### src/rtl/mips_mem_pkg.sv
// Shared encodings for the load/store front end: access sizes, FSM states, memory index width.
package mips_mem_pkg;

   localparam int DM_IDX_W = 8;

   localparam logic [1:0] SZ_BYTE = 2'b00;
   localparam logic [1:0] SZ_HALF = 2'b01;
   localparam logic [1:0] SZ_WORD = 2'b10;
   localparam logic [1:0] SZ_ILL  = 2'b11;

   typedef enum logic [2:0] {
      ST_IDLE   = 3'd0,
      ST_LOAD   = 3'd1,
      ST_RMW_RD = 3'd2,
      ST_STORE  = 3'd3,
      ST_DONE   = 3'd4
   } lsu_state_e;

   // Size 11 is never a legal access; halves need an even lane, words lane 0.
   function automatic logic is_misaligned(input logic [1:0] size, input logic [1:0] lane);
      logic mis;
      case (size)
         SZ_BYTE: mis = 1'b0;
         SZ_HALF: mis = lane[0];
         SZ_WORD: mis = (lane != 2'b00);
         default: mis = 1'b1;
      endcase
      return mis;
   endfunction

endpackage

### src/rtl/lane_merge.sv
// Byte/half lane extraction with sign/zero extension for loads, and lane replacement for stores.
// Purely combinational, no latency; no handshake, so no backpressure.
// Lanes are little-endian: lane 0 is bits [7:0].
module lane_merge
   import mips_mem_pkg::*;
(
   input  logic [1:0]  lane,
   input  logic [1:0]  size,
   input  logic        sign_ext,
   input  logic [31:0] rd_word,
   input  logic [31:0] old_word,
   input  logic [31:0] new_data,
   output logic [31:0] load_ext,
   output logic [31:0] merged
);

   logic [31:0] shifted;

   always_comb begin
      shifted  = rd_word >> {lane, 3'b000};
      load_ext = rd_word;
      case (size)
         SZ_BYTE: load_ext = {{24{sign_ext & shifted[7]}}, shifted[7:0]};
         SZ_HALF: load_ext = {{16{sign_ext & shifted[15]}}, shifted[15:0]};
         default: load_ext = rd_word;
      endcase
   end

   always_comb begin
      merged = old_word;
      case (size)
         SZ_BYTE: merged[{lane, 3'b000} +: 8]     = new_data[7:0];
         SZ_HALF: merged[{lane[1], 4'b0000} +: 16] = new_data[15:0];
         SZ_WORD: merged = new_data;
         default: merged = old_word;
      endcase
   end

endmodule

### src/rtl/load_store_unit.sv
// Byte/half/word load-store front end onto a 256-word data memory; sub-word stores are read-modify-write.
// Latency accept->done: misaligned 1, load 2, word store 2, sub-word store 3 cycles.
// req_ready is high only in IDLE; CPU inputs are ignored while a request is in flight.
module load_store_unit
   import mips_mem_pkg::*;
#(
   parameter int ADDR_W = 32,
   parameter int DATA_W = 32
) (
   input  logic              clk,
   input  logic              reset,
   input  logic              req_valid,
   output logic              req_ready,
   input  logic              req_we,
   input  logic [1:0]        req_size,
   input  logic              req_signed,
   input  logic [ADDR_W-1:0] req_addr,
   input  logic [31:0]       req_wdata,
   output logic              done,
   output logic [31:0]       load_data,
   output logic              misaligned,
   output logic [31:0]       dm_read_adr,
   output logic [31:0]       dm_write_adr,
   output logic [31:0]       dm_write_data,
   output logic              dm_memread,
   output logic              dm_memwrite,
   input  logic [31:0]       dm_read_data
);

   generate
      if (DATA_W != 32) begin : g_bad_data_w
         $error("load_store_unit: DATA_W must be 32");
      end
   endgenerate

   lsu_state_e          state_q, state_d;
   logic                we_q, we_d;
   logic [1:0]          size_q, size_d;
   logic                signed_q, signed_d;
   logic [DM_IDX_W-1:0] idx_q, idx_d;
   logic [1:0]          lane_q, lane_d;
   logic [31:0]         wdata_q, wdata_d;
   logic [31:0]         merge_q, merge_d;
   logic [31:0]         load_data_q, load_data_d;
   logic                mis_q, mis_d;

   logic [31:0]         lm_load_ext;
   logic [31:0]         lm_merged;
   logic [31:0]         idx_ext;
   logic                unused_addr_hi;

   // Only the word index and lane bits address the 1 KiB memory window.
   assign unused_addr_hi = ^req_addr[ADDR_W-1:10];
   assign idx_ext        = {{(32-DM_IDX_W){1'b0}}, idx_q};

   lane_merge u_lane_merge (
      .lane     (lane_q),
      .size     (size_q),
      .sign_ext (signed_q),
      .rd_word  (dm_read_data),
      .old_word (merge_q),
      .new_data (wdata_q),
      .load_ext (lm_load_ext),
      .merged   (lm_merged)
   );

   always_ff @(posedge clk) begin
      if (!reset) begin
         state_q     <= ST_IDLE;
         we_q        <= 1'b0;
         size_q      <= SZ_BYTE;
         signed_q    <= 1'b0;
         idx_q       <= '0;
         lane_q      <= 2'b00;
         wdata_q     <= '0;
         merge_q     <= '0;
         load_data_q <= '0;
         mis_q       <= 1'b0;
      end else begin
         state_q     <= state_d;
         we_q        <= we_d;
         size_q      <= size_d;
         signed_q    <= signed_d;
         idx_q       <= idx_d;
         lane_q      <= lane_d;
         wdata_q     <= wdata_d;
         merge_q     <= merge_d;
         load_data_q <= load_data_d;
         mis_q       <= mis_d;
      end
   end

   always_comb begin
      state_d     = state_q;
      we_d        = we_q;
      size_d      = size_q;
      signed_d    = signed_q;
      idx_d       = idx_q;
      lane_d      = lane_q;
      wdata_d     = wdata_q;
      merge_d     = merge_q;
      load_data_d = load_data_q;
      mis_d       = mis_q;
      case (state_q)
         ST_IDLE: begin
            if (req_valid) begin
               we_d     = req_we;
               size_d   = req_size;
               signed_d = req_signed;
               idx_d    = req_addr[9:2];
               lane_d   = req_addr[1:0];
               wdata_d  = req_wdata;
               if (is_misaligned(req_size, req_addr[1:0])) begin
                  mis_d   = 1'b1;
                  state_d = ST_DONE;
               end else if (!req_we) begin
                  state_d = ST_LOAD;
               end else if (req_size == SZ_WORD) begin
                  state_d = ST_STORE;
               end else begin
                  state_d = ST_RMW_RD;
               end
            end
         end
         ST_LOAD: begin
            load_data_d = lm_load_ext;
            state_d     = ST_DONE;
         end
         ST_RMW_RD: begin
            merge_d = dm_read_data;
            state_d = ST_STORE;
         end
         ST_STORE: begin
            state_d = ST_DONE;
         end
         ST_DONE: begin
            mis_d   = 1'b0;
            state_d = ST_IDLE;
         end
         default: state_d = ST_IDLE;
      endcase
   end

   always_comb begin
      req_ready     = 1'b0;
      done          = 1'b0;
      dm_read_adr   = '0;
      dm_write_adr  = '0;
      dm_write_data = '0;
      dm_memread    = 1'b0;
      dm_memwrite   = 1'b0;
      case (state_q)
         ST_IDLE: req_ready = 1'b1;
         ST_LOAD, ST_RMW_RD: begin
            dm_memread  = 1'b1;
            dm_read_adr = idx_ext;
         end
         ST_STORE: begin
            dm_memwrite   = 1'b1;
            dm_write_adr  = idx_ext;
            dm_write_data = (size_q == SZ_WORD) ? wdata_q : lm_merged;
         end
         ST_DONE: done = 1'b1;
         default: ;
      endcase
   end

   assign load_data  = load_data_q;
   assign misaligned = mis_q;

endmodule

### config.mk
export PLATFORM = ihp-sg13g2
export DESIGN_NAME = load_store_unit
export DESIGN_NICKNAME = d
export VERILOG_FILES = /design/src/rtl/mips_mem_pkg.sv /design/src/rtl/lane_merge.sv /design/src/rtl/load_store_unit.sv
export SDC_FILE = /design/constraint.sdc
export NUM_CORES = 1
export LEC_CHECK = 0
export ABC_CLOCK_PERIOD_IN_PS = 2100
export BUFFER_PORTS_ARGS = -buffer_cell sg13g2_buf_2
export CAP_MARGIN = 20
export CELL_PAD_IN_SITES_DETAIL_PLACEMENT = 1
export CELL_PAD_IN_SITES_GLOBAL_PLACEMENT = 1
export CORE_ASPECT_RATIO = 1.2
export CORE_UTILIZATION = 44
export CTS_BUF_LIST = sg13g2_buf_16
export DETAILED_ROUTE_END_ITERATION = 10
export PLACE_DENSITY = 0.88
export SYNTH_ARGS = -nofsm -noshare
export SYNTH_HDL_FRONTEND = slang
export SYNTH_HIERARCHICAL = 1
export SYNTH_SLANG_ARGS = --single-unit
### constraint.sdc
create_clock -name clk -period 2.1 [get_ports clk]
set_clock_uncertainty 0.15 [all_clocks]
set_input_delay 0.42 -clock clk [delete_from_list [all_inputs] [get_ports clk]]
set_output_delay 0.42 -clock clk [all_outputs]
set_load 0.02 [all_outputs]
==> impl_metrics.csv, run 1 <==
group,metric,value,unit
power,power_frac_seq,36.9,%
critical_path,cp_common_cell,"a21oi_1",
drt,metal4_length,2470,um
critical_path,startpoint_type,"flip-flop",
synth,netlist_instances,961,
drt,drc_errors,0,
worst_hold_path,hp-class,"flip-flop to flip-flop",
clocking,cts.sinks,113,
drt,drt_iter0_drc,629,
drt,wirelength,42500,um
synth,synth_top_area_share,40.1,%
placement,place_congestion,0.551,
floorplan,io_pins,236,
critical_path,path_class,"flip-flop to output pin",
critical_path,cp_cell_sequence,"nand2b_1, buf_1, a21oi_1, a21oi_2, o21ai_1, nand2_1, a21oi_1, buf_2",
global_routing,use_metal2,34.2,%
critical_path,critPathMaxStageDelay,0.22,ns
sta,final_hold_viol_count,0,
global_routing,grt_max_degree,17,
sta,fmax,0.496,GHz
sta,maxSlewViolCount,0,
drt,drtPass1Iterations,5,
critical_path,crit_family,"compound AO/OA/AOI/OAI gates",
critical_path,timing.rr.end,"load_data[22]",
global_routing,grt_overflow,0,
drt,routed-via-count,7999,
critical_path,reg2reg_depth,9,
power,p_leak,0.744,uW
sta,min_period,2.02,ns
synth,synth-seq-cells,113,
floorplan,fp.coreArea,0.0305,sq mm
clocking,h-tree-depth,5,
power,internal_power,6730,uW
floorplan,num_rows,50,
flow_run,maxCapViolations,0,
clocking,root_buffer,"buf_16",
layout,final_area,0.0181,sq mm
clocking,path_clk_slew,0.02,ns
sta,rsz0062_at_grt,"true",
synth,syn-cell-area,0.0138,sq mm
clocking,cts_tree,"done",
placement,place_area,0.0156,sq mm
synth,synth_top_area_cell,"dfrbpq_1",
layout,drive_above_1_share,19.2,%
sta,fanout_violations,1,
layout,mostFrequentLayoutCells,"buf_2, nand2_1, a21oi_1",
global_routing,grt_util_metal3,17.1,%
power,peakVddDrop,12.8,mV
floorplan,die-area,0.0450,sq mm
power,switching_share,20.5,%
sta,worst_pin_slew,0.304,ns
worst_hold_path,min_to,"merge_q[12]",
sta,hold_ws,0.151,ns
floorplan,start_util,45.2,%
global_routing,gr-usage-all-layers,12.4,%
synth,ys_types,34,
critical_path,rrSetupSlack,0.33,ns
drt,drtAntennaViolNets,0,
critical_path,cpMaxStageDelayCell,"dfrbpq_2",
layout,final_common_cell,"buf_2",
clocking,numCtsBuffers,49,
power,pwr-share-clk,53.9,%
layout,ff_latch_area,0.00554,sq mm
floorplan,die_h,229,um
clocking,clk_latency,0.29,ns
power,p_sw,1730,uW
run_status,status,"finished with violations",
layout,diodes,0,
placement,io_buffers,165,
drt,drt-vias-per-instance,5.95,
sta,slew_headroom,87.9,%
sta,setup_viol_count_final,0,
synth,syn_area_per_cell,14.4,sq um
synth,synthTopCellsByArea,"dfrbpq_1, a21oi_1, nand2_1",
layout,fillers,2141,
layout,nets,1434,
synth,yosysSeqAreaShare,40.1,%
critical_path,reg2reg_from,"lane_q[0]",
sta,finalCritPeriodShare,96.0,%
sta,final.setup.tns,0,ns
power,power.density,467,mW/mm^2
critical_path,worstPathMaxFanout,8,
drt,dr_wl_metal3,17200,um
global_routing,grt_busiest_layer,"Metal2",
critical_path,cp-end-kind,"output pin",
worst_hold_path,min_path_cells,2,
floorplan,die_w,197,um
synth,ys.flop_type,"dfrbpq_1",
worst_hold_path,hold_start,"merge_q[12]",
critical_path,cp.required,1.53,ns
critical_path,crit_buf_inv,2,
clocking,clockBufferDepth,3,
global_routing,grt_pass1_vias,8075,
global_routing,metal4_usage,0.548,%
floorplan,tap_cells,0,
clocking,hold_buffers,0,
layout,syn2layout_area_growth,31.3,%
drt,wl_metal2,22800,um
power,fin_total_pwr,8460,uW
placement,dp_hpwl,30300,um
synth,synth_warnings,4,
global_routing,antenna_found_initial,0,
run_status,failed_checks,"fanout limit",
drt,avgRoutedWirePerCell,31.6,um
layout,multi_input_area,0.00640,sq mm
power,p_comb_share,9.2,%
critical_path,critical_path_arrival,1.45,ns
global_routing,grt_pass1_wl,62400,um
cell type report:
type	count	share of cell area [%]
Multi-Input combinational cell	684	35.4
Sequential cell	113	30.6
Timing Repair Buffer	297	14.1
Clock buffer	49	12.3
Tie cell	161	6.45
Inverter	25	0.772
Clock inverter	15	0.451
routing by layer:
layer / part of all wire, % / vias to the layer above
Metal3: 40 / 307
Metal4: 5.8 / 0
Metal5: 0 / -
Metal1: - / 3899
Metal2: 54 / 3793
power by group through the flow:
stage | sequential [uW] | combinational [uW] | clock (uW)
after floorplan | 3110 | 596 | 0
after global placement | 3130 | 685 | 0
after detailed placement | 3130 | 706 | 0
after CTS | 3120 | 738 | 4560
after global routing | 3130 | 843 | 4690
final | 3120 | 774 | 4560
sequential cells by signal, indices dropped and copies added, names as in the netlist:
register,count
merge_q,32
state_q,3
signed_q,1
idx_q,8
lane_q,2
wdata_q,32
load_data,32
misaligned,1
size_q,2
synthesized netlist by cell type, types with 6 or more instances:
library cell / n
and2_1: 23
mux2_1: 26
buf_2: 16
nand2_1: 177
buf_1: 88
buf_8: 17
a21oi_1: 153
nor2b_1: 21
a21o_1: 25
dfrbpq_1: 113
buf_4: 6
nand3_1: 87
nor2_1: 22
a22oi_1: 24
buf_16: 10
inv_1: 24
o21ai_1: 44
a221oi_1: 16
nand2b_1: 49
how the worst max path moves through the flow:
stage | start | endpoint | slack, ns | depth (start not counted)
final | lane_q[0] | dm_write_data[18] | 0.08 | 8
after detailed placement | size_q[1] | dm_write_data[0] | 0.18 | 8
after CTS | size_q[1] | dm_write_data[26] | 0.007 | 9
after floorplan | size_q[1] | dm_write_data[10] | 0.41 | 8
after global placement | size_q[1] | dm_write_data[0] | 0.26 | 8
after global routing | size_q[1] | dm_write_data[30] | -0.03 | 9
cell families (layout without fill, tap and decap cells):
group | count (synthesis) | count (layout) | synth area share (%)
flip-flops | 113 | 113 | 40.1
AND/OR/NAND/NOR | 393 | 393 | 23.5
AO/OA/AOI/OAI | 263 | 263 | 18.9
XOR/XNOR | 1 | 1 | 0.105
other | 2 | 161 | 0.105
buffers and inverters | 162 | 386 | 13.5
multiplexers | 27 | 27 | 3.70
through the flow:
stage	cells	util (%)	setup WS (ns)
final	1344	59.4	0.0837
after detailed placement	1273	51.3	0.179
after CTS	1338	59.1	0.00707
after global placement	1273	51.3	0.256
after global routing	1344	59.4	-0.0261
after floorplan	1120	-	0.412
worst min-delay path, stage by stage (launching register included):
cell      delay (ns)
dfrbpq_1        0.17
nand2_1         0.04
a21oi_1         0.06
what timing repair did:
item | CTS | global route
endpoints found under the setup margin | 30 | 32
setup buffers | 1 | 6
pin swaps | 0 | 1
resized for setup | 14 | 18
Power figures use the tool's default switching activity.
==> run 2, diff against run 1 <==
- PLACE_DENSITY: 0.88 -> 0.89
- SYNTH_HIERARCHICAL: 1 -> not set
==> run 2 against run 1 <==
Compared with the run above: the run still ends with fanout limit unresolved; worst setup slack got worse by 0.0034 ns; die area decreased by 7.8%; core utilization rose by 2.2 points; flip-flop and latch count is the same; clock power hardly changed; critical endpoint is now dm_write_data[27]; largest power group unchanged; highest routed layer is now Metal5.
==> impl_metrics.csv, run 2 <==
group,metric,value,unit
floorplan,die-area,0.0415,sq mm
sta,maxSlewViolCount,0,
critical_path,critPathMaxStageDelay,0.19,ns
synth,ys.flop_type,"dfrbpq_1",
synth,syn_area_per_cell,15.4,sq um
critical_path,cpMaxStageDelayCell,"dfrbpq_1",
power,p_leak,0.660,uW
placement,place_area,0.0147,sq mm
layout,diodes,0,
drt,wirelength,40500,um
sta,fmax,0.495,GHz
drt,drt_iter0_drc,700,
layout,mostFrequentLayoutCells,"buf_2, a21oi_1, tiehi",
global_routing,grt_max_degree,17,
global_routing,grt_util_metal3,17.9,%
sta,min_period,2.02,ns
power,peakVddDrop,12.6,mV
synth,synth-seq-cells,113,
floorplan,fp.coreArea,0.0279,sq mm
critical_path,path_class,"flip-flop to output pin",
floorplan,num_rows,48,
synth,synth_commonest_cells,"a21oi_1, dfrbpq_1, buf_1",
synth,synthTopCellsByArea,"dfrbpq_1, a21oi_1, mux2_1",
sta,finalCritPeriodShare,96.2,%
critical_path,startpoint_type,"flip-flop",
clocking,cts_tree,"done",
critical_path,critical_path_arrival,1.45,ns
drt,drtAntennaViolNets,0,
sta,final_hold_viol_count,0,
run_status,failed_checks,"fanout limit",
floorplan,die_w,189,um
drt,routed-via-count,7522,
clocking,hold_buffers,0,
critical_path,cp_cell_sequence,"buf_4, nand2b_1, buf_2, buf_2, o21ai_1, a21oi_1, buf_2",
global_routing,use_metal2,33.8,%
floorplan,io_pins,236,
clocking,clk_latency,0.28,ns
floorplan,start_util,44.9,%
layout,ff_latch_area,0.00554,sq mm
layout,syn2layout_area_growth,37.2,%
flow_run,maxCapViolations,0,
layout,final_area,0.0172,sq mm
floorplan,die_h,220,um
clocking,clockBufferDepth,3,
sta,fanout_violations,1,
clocking,cts.sinks,113,
sta,slew_headroom,81.4,%
synth,synth_top_area_share,44.2,%
worst_hold_path,hp-class,"flip-flop to flip-flop",
synth,syn-cell-area,0.0125,sq mm
global_routing,grt_busiest_layer,"Metal2",
sta,setup_viol_count_final,0,
drt,avgRoutedWirePerCell,34.2,um
critical_path,worstPathMaxFanout,8,
power,power.density,498,mW/mm^2
critical_path,crit_buf_inv,4,
run_status,status,"finished with violations",
layout,drive_above_1_share,21.6,%
global_routing,antenna_found_initial,0,
clocking,path_clk_slew,0.02,ns
critical_path,cp_common_cell,"buf_2",
global_routing,grt_pass1_vias,7493,
sta,hold_ws,0.144,ns
global_routing,metal4_usage,0.919,%
drt,drc_errors,0,
layout,final_common_cell,"buf_2",
layout,multi_input_area,0.00568,sq mm
layout,fillers,1880,
drt,drtPass1Iterations,5,
critical_path,cp.required,1.53,ns
placement,io_buffers,165,
global_routing,grt_pass1_wl,58600,um
global_routing,gr-usage-all-layers,12.7,%
synth,ys_types,36,
layout,nets,1275,
clocking,h-tree-depth,5,
synth,synth_warnings,1,
critical_path,cp-end-kind,"output pin",
clocking,numCtsBuffers,49,
floorplan,tap_cells,0,
power,fin_total_pwr,8550,uW
synth,synth_top_area_cell,"dfrbpq_1",
clocking,root_buffer,"buf_16",
synth,netlist_instances,812,
sta,worst_pin_slew,0.466,ns
drt,drt-vias-per-instance,6.35,
placement,place_congestion,0.551,
global_routing,grt_overflow,0,
placement,dp_hpwl,26900,um
critical_path,crit_family,"buffers and inverters",
synth,yosysSeqAreaShare,44.2,%
synth,yosysMostFrequentCell,"a21oi_1",
-- run 2: logic make-up (layout without fill, tap and decap cells) --
family                 count (synthesis)  count (layout)  share of synthesized area, %
other                                  2             161                         0.116
AO/OA/AOI/OAI                        249             249                          19.2
buffers and inverters                136             350                          10.7
AND/OR/NAND/NOR                      268             268                          19.2
multiplexers                          44              44                          6.58
flip-flops                           113             113                          44.2
-- run 2: through the flow --
stage / std cells / TNS (ns) / util, % / setup WS [ns]
CTS: 1185 / 0 / 61.3 / 0.00403
finish: 1185 / 0 / 61.6 / 0.0803
global route: 1185 / -0.0659 / 61.6 / -0.0307
detailed placement: 1117 / 0 / 52.8 / 0.261
global placement: 1117 / 0 / 52.8 / 0.305
floorplan: 971 / 0 / - / 0.590
-- run 2: metal layers --
layer   vias up  routed length, um
Metal1     3458                  -
Metal4       10               3340
Metal2     3628              20800
Metal3      426              16200
Metal5        -                 81
-- run 2: worst paths after layout --
path / startpoint / end / slack (ns) / depth (start not counted)
setup / recovery: size_q[0] / dm_write_data[27] / 0.08 / 7
hold / removal: misaligned / misaligned / 0.14 / 2
setup reg to reg: lane_q[0] / load_data[5] / 0.32 / 8
hold reg to reg: misaligned / misaligned / 0.14 / 2
-- run 2: worst register-to-register path: stages, from the launching register on --
cell and delay (ns):
dfrbpq_1 0.27, buf_2 0.18, buf_2 0.16, buf_1 0.22, buf_1 0.21, mux2_1 0.20
a22oi_1 0.10, or2_1 0.10, a21oi_1 0.06
-- run 2: repair_timing --
action                                  CTS  global route
endpoints found under the setup margin   32            30
resized for setup                         8            17
pin swaps                                 2             2
endpoints found under the hold margin     0             0
setup buffers                             4             0
-- run 2: area by class of cell --
type	instances	area share [%]
Clock buffer	49	12.9
Timing Repair Buffer	278	14.1
Inverter	8	0.296
Tie cell	161	6.81
Sequential cell	113	32.3
Clock inverter	15	0.476
Multi-Input combinational cell	561	33.1
-- run 2: report_power, final --
group	switching (uW)	total (uW)	internal, uW
logic	514	810	296
clock network	1170	4570	3400
registers	74.1	3170	3100
==> run 3, diff against run 2 <==
- SETUP_SLACK_MARGIN: not set -> 0.4
- SLEW_MARGIN: not set -> 40
==> run 3 against run 2 <==
Compared with the run above: the run still ends with fanout limit unresolved; sequential power barely moved; first-iteration DRC count rose by 9.9%; global-route usage rose by 2.4 points; largest cell class unchanged; worst setup slack improved by 0.038 ns; maximum frequency rose by 1.9%; sequential share of layout area fell by 2.2 points; design area rose by 7.4%.
==> impl_metrics.csv, run 3 (synthesized netlist as in run 2, its figures left out) <==
group,metric,value,unit
global_routing,grt_pass1_wl,68000,um
critical_path,startpoint_type,"flip-flop",
clocking,numCtsBuffers,49,
layout,nets,1313,
critical_path,cp.depth,8,
floorplan,io_pins,236,
power,power.density,479,mW/mm^2
power,peakVddDrop,9.26,mV
clocking,h-tree-depth,5,
critical_path,cp.required,1.53,ns
floorplan,start_util,44.9,%
layout,drive_above_1_share,28.5,%
critical_path,crit_family,"buffers and inverters",
drt,drt-vias-per-instance,6.72,
drt,routed-via-count,8218,
placement,place_congestion,0.551,
critical_path,cp_common_cell,"buf_8",
worst_hold_path,min_path_cells,3,
layout,fillers,1812,
worst_hold_path,hp-class,"input pin to flip-flop",
power,power_frac_seq,36.1,%
clocking,hold_buffers,0,
critical_path,critPathMaxStageDelay,0.25,ns
sta,min_period,1.98,ns
critical_path,crit_buf_inv,4,
layout,final_common_cell,"buf_2",
drt,dr_wl_metal3,19000,um
critical_path,timing.rr.end,"load_data[8]",
sta,setup_viol_count_final,0,
floorplan,die_w,189,um
floorplan,die_h,220,um
power,pwr-share-clk,53.0,%
run_status,failed_checks,"fanout limit",
run_status,status,"finished with violations",
critical_path,reg2reg_depth,14,
sta,fanout_violations,1,
drt,drtPass1Iterations,5,
sta,finalCritPeriodShare,94.4,%
layout,diodes,0,
flow_run,maxCapViolations,0,
clocking,root_buffer,"buf_16",
placement,place_area,0.0147,sq mm
global_routing,antenna_found_initial,0,
critical_path,reg2reg_from,"size_q[1]",
critical_path,rrSetupSlack,0.29,ns
power,switching_share,22.2,%
power,p_sw,1960,uW
critical_path,path_class,"flip-flop to output pin",
critical_path,critical_path_arrival,1.41,ns
drt,drtAntennaViolNets,0,
clocking,cts.sinks,113,
drt,drt_iter0_drc,769,
global_routing,grt_overflow,0,
layout,syn2layout_area_growth,47.3,%
clocking,path_clk_slew,0.02,ns
worst_hold_path,min_to,"wdata_q[19]",
sta,final.setup.tns,0,ns
floorplan,die-area,0.0415,sq mm
critical_path,cpMaxStageDelayCell,"dfrbpq_2",
placement,dp_hpwl,26900,um
sta,rsz0062_at_grt,"true",
floorplan,num_rows,48,
layout,mostFrequentLayoutCells,"buf_2, tiehi, dfrbpq_1",
layout,final_area,0.0184,sq mm
worst_hold_path,hold_start,"req_wdata[19]",
power,internal_power,6860,uW
sta,fmax,0.505,GHz
sta,maxSlewViolCount,0,
sta,final_hold_viol_count,0,
global_routing,grt_pass1_vias,8012,
floorplan,fp.coreArea,0.0279,sq mm
global_routing,grt_max_degree,17,
drt,drc_errors,0,
critical_path,cp_cell_sequence,"buf_8, buf_2, nor2_1, a22oi_1, buf_8, nand2_1, a21oi_2, buf_8",
global_routing,gr-usage-all-layers,15.1,%
drt,avgRoutedWirePerCell,40.4,um
sta,worst_pin_slew,0.541,ns
power,p_comb_share,10.9,%
drt,metal4_length,5330,um
drt,wirelength,49400,um
critical_path,worstPathMaxFanout,8,
floorplan,tap_cells,0,
critical_path,cp-end-kind,"output pin",
placement,io_buffers,165,
power,p_leak,0.606,uW
drt,wl_metal2,25000,um
clocking,clk_latency,0.29,ns
clocking,clockBufferDepth,3,
clocking,cts_tree,"done",
sta,slew_headroom,78.4,%
## run 3: area by class of cell
type | instances | area, sq um | share of cell area (%)
Clock buffer | 49 | 2220 | 12.1
Clock inverter | 15 | 81.6 | 0.443
Inverter | 8 | 58.1 | 0.315
Multi-Input combinational cell | 561 | 5900 | 32.0
Sequential cell | 113 | 5550 | 30.1
Tie cell | 161 | 1170 | 6.34
Timing Repair Buffer | 316 | 3460 | 18.7
## run 3: how the worst max path moves through the flow
stage / start / to / slack, ns
finish: size_q[1] / dm_write_data[4] / 0.12
global route: size_q[1] / dm_write_data[4] / 0.02
CTS: size_q[1] / dm_write_data[22] / 0.24
detailed placement: size_q[1] / dm_write_data[15] / 0.26
global placement: size_q[1] / dm_write_data[15] / 0.30
floorplan: lane_q[0] / dm_write_data[29] / 0.59
## run 3: what timing repair did
item,4_1_cts,5_1_grt
endpoints found under the setup margin,68,77
setup buffers,26,16
pin swaps,49,32
gates resized for setup,138,37
## run 3: per-layer routing
layer / GRT usage [%] / vias up / share of wire [%]
Metal1: - / 3532 / -
Metal2: 40.2 / 4084 / 51
Metal3: 20.3 / 590 / 39
Metal4: 2.50 / 12 / 11
Metal5: 0 / - / 0.18
## run 3: power by group through the flow
| stage | Combinational [uW] | Sequential, uW | Clock (uW) |
|---|---|---|---|
| after global placement | 706 | 3180 | 0 |
| after CTS | 856 | 3170 | 4550 |
| after global routing | 1020 | 3190 | 4790 |
| after detailed placement | 726 | 3180 | 0 |
| final | 965 | 3180 | 4680 |
| after floorplan | 533 | 3180 | 0 |
## run 3: through the flow
stage	worst slack, ns	power [uW]	hold WS, ns	instances	util (%)
after floorplan	0.590	3710	0.126	971	-
after global placement	0.305	3880	0.129	1117	52.8
after detailed placement	0.261	3910	0.129	1117	52.8
after CTS	0.242	8580	0.140	1207	64.8
after global routing	0.0193	9010	0.103	1223	66.1
final	0.119	8830	0.153	1223	66.1
## run 3: tightest hold or removal path, cell delays in order
cell and delay [ns]:
buf_2 0.06, nand3_1 0.03, a21oi_1 0.05
